File: src/rtl/alu_pkg.sv
// Shared definitions for the sequential ALU: opcodes, flag bit positions and FSM state encoding.
package alu_pkg;

    localparam logic [3:0] OP_ADD = 4'b0000;
    localparam logic [3:0] OP_SUB = 4'b0001;
    localparam logic [3:0] OP_AND = 4'b0010;
    localparam logic [3:0] OP_OR  = 4'b0011;
    localparam logic [3:0] OP_NOT = 4'b0100;
    localparam logic [3:0] OP_XOR = 4'b0101;
    localparam logic [3:0] OP_SHL = 4'b0110;
    localparam logic [3:0] OP_SHR = 4'b0111;
    localparam logic [3:0] OP_SRA = 4'b1000;
    localparam logic [3:0] OP_MUL = 4'b1001;

    localparam int unsigned FLAG_N = 3;
    localparam int unsigned FLAG_V = 2;
    localparam int unsigned FLAG_C = 1;
    localparam int unsigned FLAG_Z = 0;

    typedef enum logic [1:0] {
        StIdle,  // no result held
        StMul,   // shift-add multiply running
        StHold   // result valid, waiting for consumer
    } alu_state_e;

endpackage

File: src/rtl/sequential_alu_if.sv
// Handshake bundle of the sequential ALU.
//   master: requester/consumer side (drives operation request and OUT_READY)
//   slave : ALU side (drives IN_READY, result, flags, BUSY)
interface sequential_alu_if #(
    parameter int unsigned WIDTH = 8
);
    logic             IN_VALID;
    logic             IN_READY;
    logic [WIDTH-1:0] A;
    logic [WIDTH-1:0] B;
    logic [3:0]       ALU_SEL;
    logic             OUT_VALID;
    logic             OUT_READY;
    logic [WIDTH-1:0] ALU_RESULT;
    logic [3:0]       FLAGS;
    logic             BUSY;

    modport master (
        output IN_VALID, A, B, ALU_SEL, OUT_READY,
        input  IN_READY, OUT_VALID, ALU_RESULT, FLAGS, BUSY
    );

    modport slave (
        input  IN_VALID, A, B, ALU_SEL, OUT_READY,
        output IN_READY, OUT_VALID, ALU_RESULT, FLAGS, BUSY
    );
endinterface

File: src/rtl/alu_mul_seq.sv
// Sequential shift-add unsigned multiplier, one partial-product step per cycle.
//   clk_i, rst_ni : clock, asynchronous active-low reset
//   start_i       : load a_i/b_i and begin WIDTH steps
//   a_i, b_i      : operands
//   done_o        : high during the final step cycle; product_o is valid while done_o is high
//   product_o     : 2*WIDTH-bit product (value after the current step)
module alu_mul_seq #(
    parameter int unsigned WIDTH = 8
) (
    input  logic               clk_i,
    input  logic               rst_ni,
    input  logic               start_i,
    input  logic [WIDTH-1:0]   a_i,
    input  logic [WIDTH-1:0]   b_i,
    output logic               done_o,
    output logic [2*WIDTH-1:0] product_o
);

    localparam int unsigned CntW = $clog2(WIDTH + 1);

    logic [2*WIDTH-1:0] mcand_q, mcand_d;
    logic [WIDTH-1:0]   mplr_q, mplr_d;
    logic [2*WIDTH-1:0] acc_q, acc_d;
    logic [CntW-1:0]    cnt_q, cnt_d;

    always_comb begin
        mcand_d = mcand_q;
        mplr_d  = mplr_q;
        acc_d   = acc_q;
        cnt_d   = cnt_q;
        if (start_i) begin
            mcand_d = {{WIDTH{1'b0}}, a_i};
            mplr_d  = b_i;
            acc_d   = '0;
            cnt_d   = CntW'(WIDTH);
        end else if (cnt_q != '0) begin
            acc_d   = acc_q + (mplr_q[0] ? mcand_q : '0);
            mcand_d = mcand_q << 1;
            mplr_d  = mplr_q >> 1;
            cnt_d   = cnt_q - CntW'(1);
        end
    end

    // The last step's sum is exposed combinationally so the caller can latch it on that edge.
    assign done_o    = (cnt_q == CntW'(1));
    assign product_o = acc_d;

    always_ff @(posedge clk_i or negedge rst_ni) begin
        if (!rst_ni) begin
            mcand_q <= '0;
            mplr_q  <= '0;
            acc_q   <= '0;
            cnt_q   <= '0;
        end else begin
            mcand_q <= mcand_d;
            mplr_q  <= mplr_d;
            acc_q   <= acc_d;
            cnt_q   <= cnt_d;
        end
    end

endmodule

File: src/rtl/sequential_alu.sv
// Sequential ALU with valid/ready handshake on both sides and a multi-cycle multiplier.
//   CLK, RST_N : clock, asynchronous active-low reset
//   bus        : slave side of sequential_alu_if (request A/B/ALU_SEL, result ALU_RESULT/FLAGS,
//                handshakes IN_VALID/IN_READY and OUT_VALID/OUT_READY, BUSY while multiplying)
module sequential_alu
    import alu_pkg::*;
#(
    parameter int unsigned WIDTH = 8
) (
    input  logic               CLK,
    input  logic               RST_N,
    sequential_alu_if.slave    bus
);

    localparam int unsigned     Msb   = WIDTH - 1;
    localparam logic [WIDTH-1:0] ShLim = WIDTH'(WIDTH);

    alu_state_e       state_q, state_d;
    logic [WIDTH-1:0] result_q, result_d;
    logic [3:0]       flags_q, flags_d;
    logic             out_valid_q, out_valid_d;
    logic             busy_q, busy_d;

    logic             in_ready;
    logic             accept;
    logic             mul_start;
    logic             mul_done;
    logic [2*WIDTH-1:0] mul_product;

    logic [WIDTH:0]   add_w;
    logic [WIDTH:0]   sub_w;
    logic [WIDTH-1:0] alu_res;
    logic             alu_c;
    logic             alu_v;
    logic [3:0]       alu_flags;
    logic [3:0]       mul_flags;

    always_comb begin
        unique case (state_q)
            StIdle:  in_ready = 1'b1;
            StHold:  in_ready = bus.OUT_READY;
            default: in_ready = 1'b0;
        endcase
    end

    assign accept    = bus.IN_VALID && in_ready;
    assign mul_start = accept && (bus.ALU_SEL == OP_MUL);

    // Single-cycle datapath, evaluated on the live inputs at the accept edge.
    always_comb begin
        add_w   = {1'b0, bus.A} + {1'b0, bus.B};
        sub_w   = {1'b0, bus.A} - {1'b0, bus.B};
        alu_res = '0;
        alu_c   = 1'b0;
        alu_v   = 1'b0;
        case (bus.ALU_SEL)
            OP_ADD: begin
                alu_res = add_w[WIDTH-1:0];
                alu_c   = add_w[WIDTH];
                alu_v   = (bus.A[Msb] == bus.B[Msb]) && (add_w[Msb] != bus.A[Msb]);
            end
            OP_SUB: begin
                alu_res = sub_w[WIDTH-1:0];
                alu_c   = sub_w[WIDTH];  // borrow out equals A < B unsigned
                alu_v   = (bus.A[Msb] != bus.B[Msb]) && (sub_w[Msb] != bus.A[Msb]);
            end
            OP_AND:  alu_res = bus.A & bus.B;
            OP_OR:   alu_res = bus.A | bus.B;
            OP_NOT:  alu_res = ~bus.A;
            OP_XOR:  alu_res = bus.A ^ bus.B;
            OP_SHL:  alu_res = (bus.B >= ShLim) ? '0 : (bus.A << bus.B);
            OP_SHR:  alu_res = (bus.B >= ShLim) ? '0 : (bus.A >> bus.B);
            OP_SRA:  alu_res = (bus.B >= ShLim) ? {WIDTH{bus.A[Msb]}}
                                                : WIDTH'($signed(bus.A) >>> bus.B);
            default: alu_res = '0;
        endcase
        alu_flags         = '0;
        alu_flags[FLAG_N] = alu_res[Msb];
        alu_flags[FLAG_V] = alu_v;
        alu_flags[FLAG_C] = alu_c;
        alu_flags[FLAG_Z] = (alu_res == '0);
    end

    always_comb begin
        mul_flags         = '0;
        mul_flags[FLAG_N] = mul_product[Msb];
        mul_flags[FLAG_C] = |mul_product[2*WIDTH-1:WIDTH];
        mul_flags[FLAG_Z] = (mul_product[WIDTH-1:0] == '0);
    end

    alu_mul_seq #(
        .WIDTH (WIDTH)
    ) u_mul (
        .clk_i     (CLK),
        .rst_ni    (RST_N),
        .start_i   (mul_start),
        .a_i       (bus.A),
        .b_i       (bus.B),
        .done_o    (mul_done),
        .product_o (mul_product)
    );

    always_comb begin
        state_d  = state_q;
        result_d = result_q;
        flags_d  = flags_q;
        unique case (state_q)
            StIdle, StHold: begin
                if (accept) begin
                    if (bus.ALU_SEL == OP_MUL) begin
                        state_d = StMul;
                    end else begin
                        state_d  = StHold;
                        result_d = alu_res;
                        flags_d  = alu_flags;
                    end
                end else if ((state_q == StHold) && bus.OUT_READY) begin
                    state_d = StIdle;
                end
            end
            StMul: begin
                if (mul_done) begin
                    state_d  = StHold;
                    result_d = mul_product[WIDTH-1:0];
                    flags_d  = mul_flags;
                end
            end
            default: state_d = StIdle;
        endcase
        out_valid_d = (state_d == StHold);
        busy_d      = (state_d == StMul);
    end

    always_ff @(posedge CLK or negedge RST_N) begin
        if (!RST_N) begin
            state_q     <= StIdle;
            result_q    <= '0;
            flags_q     <= '0;
            out_valid_q <= 1'b0;
            busy_q      <= 1'b0;
        end else begin
            state_q     <= state_d;
            result_q    <= result_d;
            flags_q     <= flags_d;
            out_valid_q <= out_valid_d;
            busy_q      <= busy_d;
        end
    end

    assign bus.IN_READY   = in_ready;
    assign bus.OUT_VALID  = out_valid_q;
    assign bus.BUSY       = busy_q;
    assign bus.ALU_RESULT = result_q;
    assign bus.FLAGS      = flags_q;

endmodule

File: src/flat_wrapper.sv
// flat-port wrapper written by rule: the top's interface ports become plain ports
module sequential_alu_flat import alu_pkg::*;
#(
    parameter int unsigned WIDTH = 8
)
  (CLK, RST_N, bus_IN_VALID, bus_A, bus_B, bus_ALU_SEL, bus_OUT_READY, bus_IN_READY, bus_OUT_VALID, bus_ALU_RESULT, bus_FLAGS, bus_BUSY);
  sequential_alu_if #(.WIDTH(WIDTH)) bus_i ();
  input  logic CLK;
  input  logic RST_N;
  input wire logic [$bits(bus_i.IN_VALID)-1:0] bus_IN_VALID;
  input wire logic [$bits(bus_i.A)-1:0] bus_A;
  input wire logic [$bits(bus_i.B)-1:0] bus_B;
  input wire logic [$bits(bus_i.ALU_SEL)-1:0] bus_ALU_SEL;
  input wire logic [$bits(bus_i.OUT_READY)-1:0] bus_OUT_READY;
  output wire logic [$bits(bus_i.IN_READY)-1:0] bus_IN_READY;
  output wire logic [$bits(bus_i.OUT_VALID)-1:0] bus_OUT_VALID;
  output wire logic [$bits(bus_i.ALU_RESULT)-1:0] bus_ALU_RESULT;
  output wire logic [$bits(bus_i.FLAGS)-1:0] bus_FLAGS;
  output wire logic [$bits(bus_i.BUSY)-1:0] bus_BUSY;
  assign bus_i.IN_VALID = bus_IN_VALID;
  assign bus_i.A = bus_A;
  assign bus_i.B = bus_B;
  assign bus_i.ALU_SEL = bus_ALU_SEL;
  assign bus_i.OUT_READY = bus_OUT_READY;
  assign bus_IN_READY = bus_i.IN_READY;
  assign bus_OUT_VALID = bus_i.OUT_VALID;
  assign bus_ALU_RESULT = bus_i.ALU_RESULT;
  assign bus_FLAGS = bus_i.FLAGS;
  assign bus_BUSY = bus_i.BUSY;
  sequential_alu #(.WIDTH(WIDTH)) u_core (.CLK(CLK), .RST_N(RST_N), .bus(bus_i));
endmodule
File: config.mk
export PLATFORM = asap7
export DESIGN_NAME = sequential_alu_flat
export DESIGN_NICKNAME = d
export VERILOG_FILES = /design/src/rtl/alu_pkg.sv /design/src/rtl/sequential_alu_if.sv /design/src/rtl/alu_mul_seq.sv /design/src/rtl/sequential_alu.sv /design/src/flat_wrapper.sv
export SDC_FILE = /design/constraint.sdc
export NUM_CORES = 1
export LEC_CHECK = 0
export ABC_CLOCK_PERIOD_IN_PS = 515
export BUFFER_PORTS_ARGS = -buffer_cell BUFx2_ASAP7_75t_R
export CORE_MARGIN = 1
export CORE_UTILIZATION = 43
export CORNER = TC
export CTS_BUF_LIST = BUFx4_ASAP7_75t_R
export CTS_CLUSTER_DIAMETER = 25
export DETAILED_ROUTE_END_ITERATION = 12
export SETUP_SLACK_MARGIN = 10.0
export SYNTH_ARGS = -nofsm -noshare
export SYNTH_HDL_FRONTEND = slang
export SYNTH_SLANG_ARGS = --single-unit
File: constraint.sdc
# times in ps, capacitances in fF
create_clock -name CLK -period 515 [get_ports CLK]
set_input_delay 25.75 -clock CLK [delete_from_list [all_inputs] [get_ports CLK]]
set_output_delay 25.75 -clock CLK [all_outputs]
set_load 5 [all_outputs]
==> results of run 1 <==
-- final timing paths --
check,cells after the start,slack (ps),from,end
worst max-delay path,13,36,u_core.u_mul.mcand_q[0]$_DFFE_PN0P_,u_core.bus.FLAGS[1]$_DFFE_PN0P_
worst min-delay path,2,5,bus_B[4],u_core.u_mul.mplr_q[4]$_DFFE_PN0P_
worst max register to register,13,36,u_core.u_mul.mcand_q[0]$_DFFE_PN0P_,u_core.bus.FLAGS[1]$_DFFE_PN0P_
worst min register to register,1,62,u_core.bus.ALU_RESULT[1]$_DFFE_PN0P_,u_core.bus.ALU_RESULT[1]$_DFFE_PN0P_
max in group asynchronous,4,446,RST_N,u_core.bus.FLAGS[3]$_DFFE_PN0P_
min in group asynchronous,4,8,RST_N,u_core.u_mul.acc_q[9]$_DFF_PN0_
-- routing by layer --
metal  global-route usage  part of all wire  vias to the layer above
M5                 0.0199             0.017                        0
M2                  0.252              0.41                     4424
M1                      -                 -                     2957
M4                 0.0163             0.094                       38
M3                  0.190              0.48                      433
M6                      0                 0                        0
M7                      0                 0                        -
-- metrics by stage --
stage / area, µm² / TNS, ps / power, µW
floorplan: 101 / -6.07 / 1080
global placement: 102 / 0 / 1140
detailed placement: 102 / -4.09 / 1140
CTS: 104 / 0 / 1220
global route: 104 / 0 / 1270
finish: 104 / 0 / 1220
-- where the power goes --
group | leakage [µW] | internal (µW) | switching (µW) | total, µW
Sequential | 0.0100 | 202 | 89.8 | 291
Clock | 0.00138 | 34.1 | 48.8 | 83.0
Combinational | 0.0634 | 433 | 415 | 849
-- registers in the layout (all words and copies together), names as in the netlist --
| name | flops |
|---|---|
| u_core.u_mul.acc_q | 16 |
| u_core.u_mul.mcand_q | 16 |
| u_core.u_mul.mplr_q | 8 |
| u_core.bus.ALU_RESULT | 7 |
| u_core.bus.FLAGS | 4 |
| u_core.u_mul.cnt_q | 4 |
| u_core.bus.BUSY | 1 |
| u_core.bus.OUT_VALID | 1 |
-- logic make-up (layout without fill, tap and decap cells) --
kind of cell,Yosys count,count (layout),share of synthesized area
xor+xnor,37,37,0.0617
buf+inv,147,162,0.0926
other cells,1,57,0.000449
compound gates,253,253,0.305
simple gates,299,299,0.279
fa+ha+maj,25,25,0.0389
flops,57,57,0.222
-- placed cells by master, fill, tap and decap left out, drive strengths merged, types with 23 or more instances in the layout --
master,n
INV,88
OR2,50
OR3,35
TIEHI,57
NAND2,40
AND2,45
DFFASRHQN,57
AO221,24
NOR2,48
OA21,23
AND3,41
BUF,74
AO21,82
XNOR2,28
OA211,43
-- cells in the mapped netlist (12+ instances only) --
library cell / instances / area, µm²
AND4x1: 14 / 1.43
OR4x1: 15 / 1.53
DFFASRHQNx1: 57 / 21.6
OA211x2: 43 / 5.02
NAND2x1: 40 / 3.50
BUFx2: 50 / 3.65
AND2x2: 45 / 3.94
AO221x1: 24 / 3.50
OA21x2: 23 / 2.35
OR3x1: 35 / 3.06
MAJx2: 18 / 2.36
NOR2x1: 46 / 4.02
XNOR2x2: 24 / 3.85
AND3x1: 39 / 3.41
AO32x1: 13 / 1.52
OR2x2: 50 / 4.37
AO21x1: 82 / 7.17
OAI21x1: 12 / 1.40
AOI21x1: 19 / 2.22
INVx1: 79 / 3.46
-- final cells by class --
cell class | instances | share of cell area
clock inverters | 6 | 0.00336
tie cells | 57 | 0.0239
repair buffers | 65 | 0.0494
inverters | 82 | 0.0348
flip-flops and latches | 57 | 0.207
clock buffers | 9 | 0.00881
well taps | 110 | 0.0308
multi-input cells | 614 | 0.642
==> impl_metrics.csv, run 1 <==
group,metric,value,unit
detailed_routing,drt_iter0_drc,247,
setup_path,cp_common_cell,"AO21x1",
setup_path,path_max_fanout,5,
global_routing,grt_remaining_overflow,0,
synth,synth-async-reset-ratio,1.00,
detailed_routing,totalWireLength,2.33,mm
setup_path,cp_data_required_time,559,ps
setup_path,critPathMaxStageDelay,70,ps
sta,timing.final.ws_setup,36.3,ps
sta,drv_slew,0,
setup_path,cp.arrival,522,ps
clock_network,cts_resized,0,
clock_network,clock_latency,63,ps
floorplanning,initial_core_util,0.437,
clock_network,clkSinkCount,57,
global_routing,grt_pass1_wl,3.63,mm
sta,tightestPinTransition,144,ps
sta,relSlewSlack,0.549,
clock_network,cts_hold_buffers,7,
power_and_ir_drop,p_leak,0.0748,µW
setup_path,worstSetupPathType,"register to register",
global_routing,grt_pass1_vias,6827,
clock_network,cts_tree,"done",
synth,postSynthCellCount,819,
placement,gp_congestion,0.596,
clock_network,cts_max_level,3,
placement,io_buffers,38,
sta,finalHoldViolations,0,
min_path,hp-class,"primary input to register",
detailed_routing,route.m4.wl,219,µm
power_and_ir_drop,cellPowerDensity,11700,mW/mm²
finish,drive_above_1_share,0.356,
sta,skew,3.95,ps
clock_network,clkTransAtPathRegs,20,ps
detailed_routing,dr.pass1.iters,4,
placement,dp_cells,978,
run_status,status,"finished clean",
global_routing,grt_usage,0.0981,
setup_path,worstPathCellList,"OR3x1 -> INVx1 -> FAx1 -> AO221x1 -> OA221x2 -> OA211x2 -> AOI22x1 -> AO21x1 -> AO32x1 -> XOR2x2 -> AO21x1 -> AO31x2 -> AOI21x1",
clock_network,ctsRootBufferMaster,"BUFx4",
floorplanning,rows,55,
flow_run,max-cap-violations,0,
clock_network,cts_buffer_depth,2,
synth,synth_seq_area_share,0.222,
finish,multi_input_area,66.9,µm²
synth,ys_types,49,
placement,dp_slack,-4.09,ps
synth,ys_ff_latch,57,
finish,num_antenna_cells,0,
finish,final_util,0.467,
finish,regArea,21.6,µm²
setup_path,critPathBufInv,1,
synth,synth_area,97.4,µm²
setup_path,slowest_stage,"DFFASRHQNx1",
sta,holdWs,4.98,ps
detailed_routing,ant_nets,0,
clock_network,numCtsBuffers,9,
synth,synth_ff_type,"DFFASRHQNx1",
synth,postSynthAreaPerCell,0.119,µm²
detailed_routing,wl_m3,1.12,mm
finish,syn2layout_area_growth,6.97,%
sta,rsz0062_at_grt,"no",
setup_path,endpoint_kind,"register",
detailed_routing,post_drt_wl_per_cell,2.33,µm
placement,dp_hpwl,1.78,mm
detailed_routing,drc,0,
floorplanning,core_area,223,µm²
floorplanning,num_io_pins,39,
synth,synth_warnings,1,
floorplanning,die_h,17.1,µm
sta,setup_viol,0,
floorplanning,fp.dieW,17.1,µm
power_and_ir_drop,peakVddDrop,4.11,mV
sta,fmax,2.09,GHz
global_routing,grt_max_degree,47,
sta,min_period_over_period,0.929,
finish,fillCellCount,1264,
clock_network,post-cts-setup-buffers,0,
floorplanning,die-area,291,µm²
detailed_routing,vias,7852,
finish,final_nets,917,
detailed_routing,m2_length,952,µm
setup_path,path_delay_family,"compound AO/OA/AOI/OAI gates",
detailed_routing,vias_per_cell,7.85,
sta,period_minus_slack,479,ps
finish,finalNonFillerCells,1000,
setup_path,start_kind,"register",
(Power assumes the default switching activity.)
==> run 2, diff against run 1 <==
==> constraint.sdc (replaced) <==
# times in ps, capacitances in fF
create_clock -name CLK -period 515 [get_ports CLK]
set_input_delay 0 -clock CLK [delete_from_list [all_inputs] [get_ports CLK]]
set_output_delay 0 -clock CLK [all_outputs]
set_load 5 [all_outputs]
==> impl_metrics.csv, run 2 (same netlist as run 1, synthesis figures left out) <==
group,metric,value,unit
clock_network,post-cts-setup-buffers,0,
finish,drive_above_1_share,0.371,
sta,tightestPinTransition,184,ps
global_routing,grt_remaining_overflow,0,
detailed_routing,drc,0,
sta,period_minus_slack,484,ps
detailed_routing,vias,8044,
finish,fillCellCount,1245,
detailed_routing,wl_m3,1.16,mm
placement,io_buffers,38,
sta,setup_viol,0,
power_and_ir_drop,p_leak,0.0761,µW
detailed_routing,post_drt_wl_per_cell,2.33,µm
setup_path,cp_data_required_time,559,ps
setup_path,worstSetupPathType,"register to register",
floorplanning,fp.dieW,17.1,µm
setup_path,path_max_fanout,49,
clock_network,cts_tree,"done",
global_routing,grt_pass1_wl,3.68,mm
flow_run,max-cap-violations,0,
detailed_routing,vias_per_cell,7.88,
clock_network,cts_max_level,3,
setup_path,endpoint_kind,"register",
power_and_ir_drop,cellPowerDensity,11600,mW/mm²
global_routing,grt_max_degree,58,
clock_network,clkTransAtPathRegs,20,ps
detailed_routing,drt_iter0_drc,244,
detailed_routing,route.m4.wl,206,µm
clock_network,numCtsBuffers,9,
setup_path,r2r_start,"u_core.u_mul.mplr_q[0]$_DFFE_PN0P_",
setup_path,start_kind,"register",
finish,multi_input_area,66.8,µm²
clock_network,clkSinkCount,57,
detailed_routing,dr.pass1.iters,4,
min_path,hold-path-endpoint,"u_core.u_mul.mcand_q[1]$_DFFE_PN0P_",
run_status,status,"finished clean",
floorplanning,die-area,291,µm²
global_routing,grt_usage,0.0995,
setup_path,crit_path_start,"u_core.u_mul.mplr_q[0]$_DFFE_PN0P_",
clock_network,ctsRootBufferMaster,"BUFx4",
sta,drv_slew,0,
floorplanning,core_area,223,µm²
placement,dp_hpwl,1.78,mm
min_path,hold_depth,4,
clock_network,clock_latency,63,ps
sta,min_period_over_period,0.939,
sta,relSlewSlack,0.425,
finish,final_util,0.474,
clock_network,cts_resized,0,
sta,fmax,2.07,GHz
floorplanning,rows,55,
finish,regArea,21.6,µm²
detailed_routing,ant_nets,0,
detailed_routing,m2_length,972,µm
floorplanning,initial_core_util,0.437,
setup_path,reg2reg_depth,11,
min_path,hp-class,"primary input to register",
setup_path,r2r-end,"u_core.bus.FLAGS[3]$_DFFE_PN0P_",
finish,finalNonFillerCells,1021,
floorplanning,die_h,17.1,µm
setup_path,cp.arrival,528,ps
clock_network,cts_buffer_depth,2,
placement,dp_cells,975,
finish,final_cell_mix,"AO21x1 (82), INVx1 (79), BUFx2 (68), DFFASRHQNx1 (57), TIEHIx1 (57)",
finish,syn2layout_area_growth,8.47,%
setup_path,rrSetupSlack,31,ps
sta,skew,4.75,ps
finish,num_antenna_cells,0,
detailed_routing,totalWireLength,2.38,mm
placement,gp_congestion,0.596,
sta,finalHoldViolations,0,
finish,final_nets,937,
finish,final_common_cell,"AO21x1",
floorplanning,num_io_pins,39,
finish,top_regs,"u_core.u_mul.acc_q (16), u_core.u_mul.mcand_q (16), u_core.u_mul.mplr_q (8)",
global_routing,grt_pass1_vias,6893,
power_and_ir_drop,peakVddDrop,3.80,mV
min_path,min_from,"bus_A[1]",
sta,rsz0062_at_grt,"no",
-- run 2: cell type report --
type / count / share of cell area
Multi-Input combinational cell: 614 / 0.632
Sequential cell: 57 / 0.204
Timing Repair Buffer: 85 / 0.0621
Inverter: 82 / 0.0344
Tap cell: 110 / 0.0304
Tie cell: 57 / 0.0236
Clock buffer: 9 / 0.00869
Clock inverter: 7 / 0.00428
-- run 2: what timing repair did --
item | CTS | global route
hold buffers | 30 | 0
hold endpoints to repair | 73 | 0
setup endpoints to repair | 0 | 0
-- run 2: per-stage QoR --
step                      instance area, µm²  setup slack, ps  TNS (ps)  total power [µW]  hold slack (ps)
after detailed placement                 102             16.9         0              1140             34.7
after global placement                   102             22.2         0              1140             34.5
after CTS                                106             35.5         0              1230            0.191
after global routing                     106             20.5         0              1280             1.00
after floorplan                          100            -6.07     -6.07              1080            -21.2
final                                    106             31.2         0              1230             3.93
-- run 2: critical path, stage by stage, from the launching register on --
cell and delay [ps]:
DFFASRHQNx1 66, BUFx10 40, INVx2 56, OR2x2 36, AO221x1 44, AO221x1 41
AND3x2 33, XNOR2x1 24, AND4x1 32, OR2x2 26, OA211x2 28, AO21x1 16
-- run 2: worst max path at each step --
stage	end	slack (ps)	cells past startpoint
after floorplan	u_core.bus.FLAGS[1]$_DFFE_PN0P_	-6	16
after global placement	u_core.bus.FLAGS[3]$_DFFE_PN0P_	22	19
after detailed placement	u_core.bus.FLAGS[3]$_DFFE_PN0P_	17	19
after CTS	u_core.bus.FLAGS[1]$_DFFE_PN0P_	36	13
after global routing	u_core.bus.FLAGS[1]$_DFFE_PN0P_	21	13
final	u_core.bus.FLAGS[3]$_DFFE_PN0P_	31	11
-- run 2: power breakdown --
group	leakage (µW)	internal [µW]	total (µW)	switching (µW)
Combinational	0.0646	437	851	414
Sequential	0.0100	202	292	90.3
Clock	0.00151	35.4	87.5	52.2
Total	0.0761	674	1230	557
-- run 2: routing by layer --
| layer | track usage | share of wire | up-vias |
|---|---|---|---|
| M7 | 0 | 0 | - |
| M6 | 0 | 0 | 0 |
| M5 | 0.0175 | 0.018 | 0 |
| M4 | 0.0171 | 0.087 | 52 |
| M3 | 0.197 | 0.49 | 480 |
| M2 | 0.251 | 0.41 | 4514 |
| M1 | - | - | 2998 |
==> run 3, diff against run 2 <==
ABC_CLOCK_PERIOD_IN_PS = 620   (was 515)
CORE_MARGIN = not set   (was 1)
PLACE_DENSITY = 0.61   (was not set)
clock period = 620 ps   (was 515 ps; I/O delays follow)
==> impl_metrics.csv, run 3 (same netlist as run 1, synthesis figures left out) <==
group,metric,value,unit
setup_path,r2r-end,"u_core.bus.FLAGS[1]$_DFFE_PN0P_",
floorplanning,die_h,17.1,µm
clock_network,cts_tree,"done",
global_routing,grt_remaining_overflow,0,
placement,io_buffers,38,
sta,period_minus_slack,499,ps
setup_path,endpoint_kind,"register",
setup_path,cp.depth,13,
finish,finalNonFillerCells,1014,
sta,setup_viol,0,
setup_path,path_delay_family,"compound AO/OA/AOI/OAI gates",
clock_network,clkTransAtPathRegs,20,ps
detailed_routing,vias,8144,
clock_network,cts_resized,0,
sta,timing.final.ws_setup,121,ps
sta,finalHoldViolations,0,
sta,relSlewSlack,0.287,
setup_path,reg2reg_depth,13,
finish,top_regs,"u_core.u_mul.acc_q (16), u_core.u_mul.mcand_q (16), u_core.u_mul.mplr_q (8)",
detailed_routing,ant_nets,0,
placement,dp_slack,97.9,ps
flow_run,max-cap-violations,0,
floorplanning,fp.dieW,17.1,µm
sta,drv_slew,0,
sta,skew,5.13,ps
clock_network,clock_latency,64,ps
power_and_ir_drop,cellPowerDensity,9720,mW/mm²
floorplanning,initial_core_util,0.437,
finish,drive_above_1_share,0.365,
global_routing,grt_pass1_vias,6953,
clock_network,post-cts-setup-buffers,0,
sta,tightestPinTransition,228,ps
global_routing,grt_max_degree,58,
setup_path,worstPathCellList,"OR3x1 -> INVx1 -> FAx1 -> AO221x1 -> OA221x2 -> OA211x2 -> AOI22x1 -> OA21x2 -> OA31x2 -> XNOR2x2 -> OAI21x1 -> AND5x1 -> AOI21x1",
power_and_ir_drop,finalPower,1020,µW
floorplanning,core_area,223,µm²
setup_path,start_kind,"register",
setup_path,rrSetupSlack,121,ps
sta,min_period_over_period,0.804,
finish,final_nets,931,
setup_path,path_max_fanout,6,
floorplanning,num_io_pins,39,
placement,dp_cells,965,
sta,rsz0062_at_grt,"no",
clock_network,cts_max_level,3,
setup_path,worstSetupPathType,"register to register",
setup_path,cp_data_required_time,677,ps
setup_path,critPathBufInv,1,
setup_path,slowest_stage,"DFFASRHQNx1",
min_path,hp-class,"primary input to register",
finish,num_antenna_cells,0,
detailed_routing,drc,0,
placement,dp_hpwl,1.73,mm
clock_network,ctsRootBufferMaster,"BUFx4",
clock_network,cts_buffer_depth,2,
finish,syn2layout_area_growth,7.75,%
power_and_ir_drop,peakVddDrop,3.33,mV
detailed_routing,dr.pass1.iters,4,
detailed_routing,post_drt_wl_per_cell,2.36,µm
setup_path,cp.arrival,556,ps
detailed_routing,drt_iter0_drc,254,
setup_path,critPathMaxStageDelay,84,ps
clock_network,clkSinkCount,57,
setup_path,r2r_start,"u_core.u_mul.mplr_q[0]$_DFFE_PN0P_",
sta,setup_tns,0,ps
detailed_routing,totalWireLength,2.39,mm
setup_path,crit_path_start,"u_core.u_mul.mplr_q[0]$_DFFE_PN0P_",
finish,final_cell_mix,"AO21x1 (82), INVx1 (79), BUFx2 (72), DFFASRHQNx1 (57), TIEHIx1 (57)",
min_path,hold_depth,3,
floorplanning,die-area,291,µm²
run_status,status,"finished clean",
global_routing,grt_pass1_wl,3.72,mm
setup_path,crit_path_end,"u_core.bus.FLAGS[1]$_DFFE_PN0P_",
placement,gp_congestion,0.593,
floorplanning,rows,55,
clock_network,numCtsBuffers,9,
finish,final_common_cell,"AO21x1",
finish,final_util,0.471,
detailed_routing,vias_per_cell,8.03,
sta,fmax,2.01,GHz
power_and_ir_drop,p_leak,0.0751,µW
global_routing,grt_usage,0.100,
[run 3: cell types whose count changed in the layout (fill, tap and decap cells not counted), sizes merged]
cell  previous run  this run
INV             89        87
BUF             94        89
[run 3: power by group]
| group | internal (µW) | switching, µW |
|---|---|---|
| sequential | 168 | 76.4 |
| combinational | 360 | 343 |
| clock | 30.8 | 42.0 |
[run 3: through the flow]
stage	area (µm²)	hold WS (ps)
global placement	101	33.4
floorplan	99.9	-21.2
detailed placement	101	33.9
finish	105	5.46
CTS	105	3.43
global route	105	2.41
[run 3: metal layers]
metal	track usage	vias to the layer above	wire, µm
M1	-	2987	-
M2	0.253	4501	948
M3	0.191	600	1130
M4	0.0268	54	270
M5	0.0192	2	43
M6	0	0	1
M7	0	-	0
[run 3: timing repair]
action / in CTS / in global routing
hold endpoints to repair: 75 / 0
hold buffers: 34 / 0
endpoints found under the setup margin: 0 / 0
[run 3: area by class of cell]
type | count | area, µm²
Clock buffer | 10 | 1.02
Clock inverter | 5 | 0.292
Fill cell | 1233 | 118
Inverter | 82 | 3.63
Multi-Input combinational cell | 614 | 66.7
Sequential cell | 57 | 21.6
Tap cell | 110 | 3.21
Tie cell | 57 | 2.49
Timing Repair Buffer | 79 | 5.98
[run 3: worst min path at each step]
stage                        startpoint                                    to  slack (ps)
after global routing           bus_B[3]    u_core.u_mul.mplr_q[3]$_DFFE_PN0P_           2
final                          bus_B[3]    u_core.u_mul.mplr_q[3]$_DFFE_PN0P_           5
after CTS                  bus_IN_VALID       u_core.bus.FLAGS[2]$_DFFE_PN0P_           3
after floorplan                   RST_N  u_core.bus.ALU_RESULT[0]$_DFFE_PN0P_         -21
after detailed placement  bus_OUT_READY        u_core.bus.OUT_VALID$_DFF_PN0_          34
after global placement    bus_OUT_READY        u_core.bus.OUT_VALID$_DFF_PN0_          33
[run 3: worst reg2reg max path, stage delays in order, from the launching register on]
cell	delay [ps]
DFFASRHQNx1	84
OR3x1	42
INVx1	15
FAx1	36
AO221x1	44
OA221x2	44
OA211x2	37
AOI22x1	26
OA21x2	28
OA31x2	28
XNOR2x2	38
OAI21x1	14
AND5x1	46
AOI21x1	12
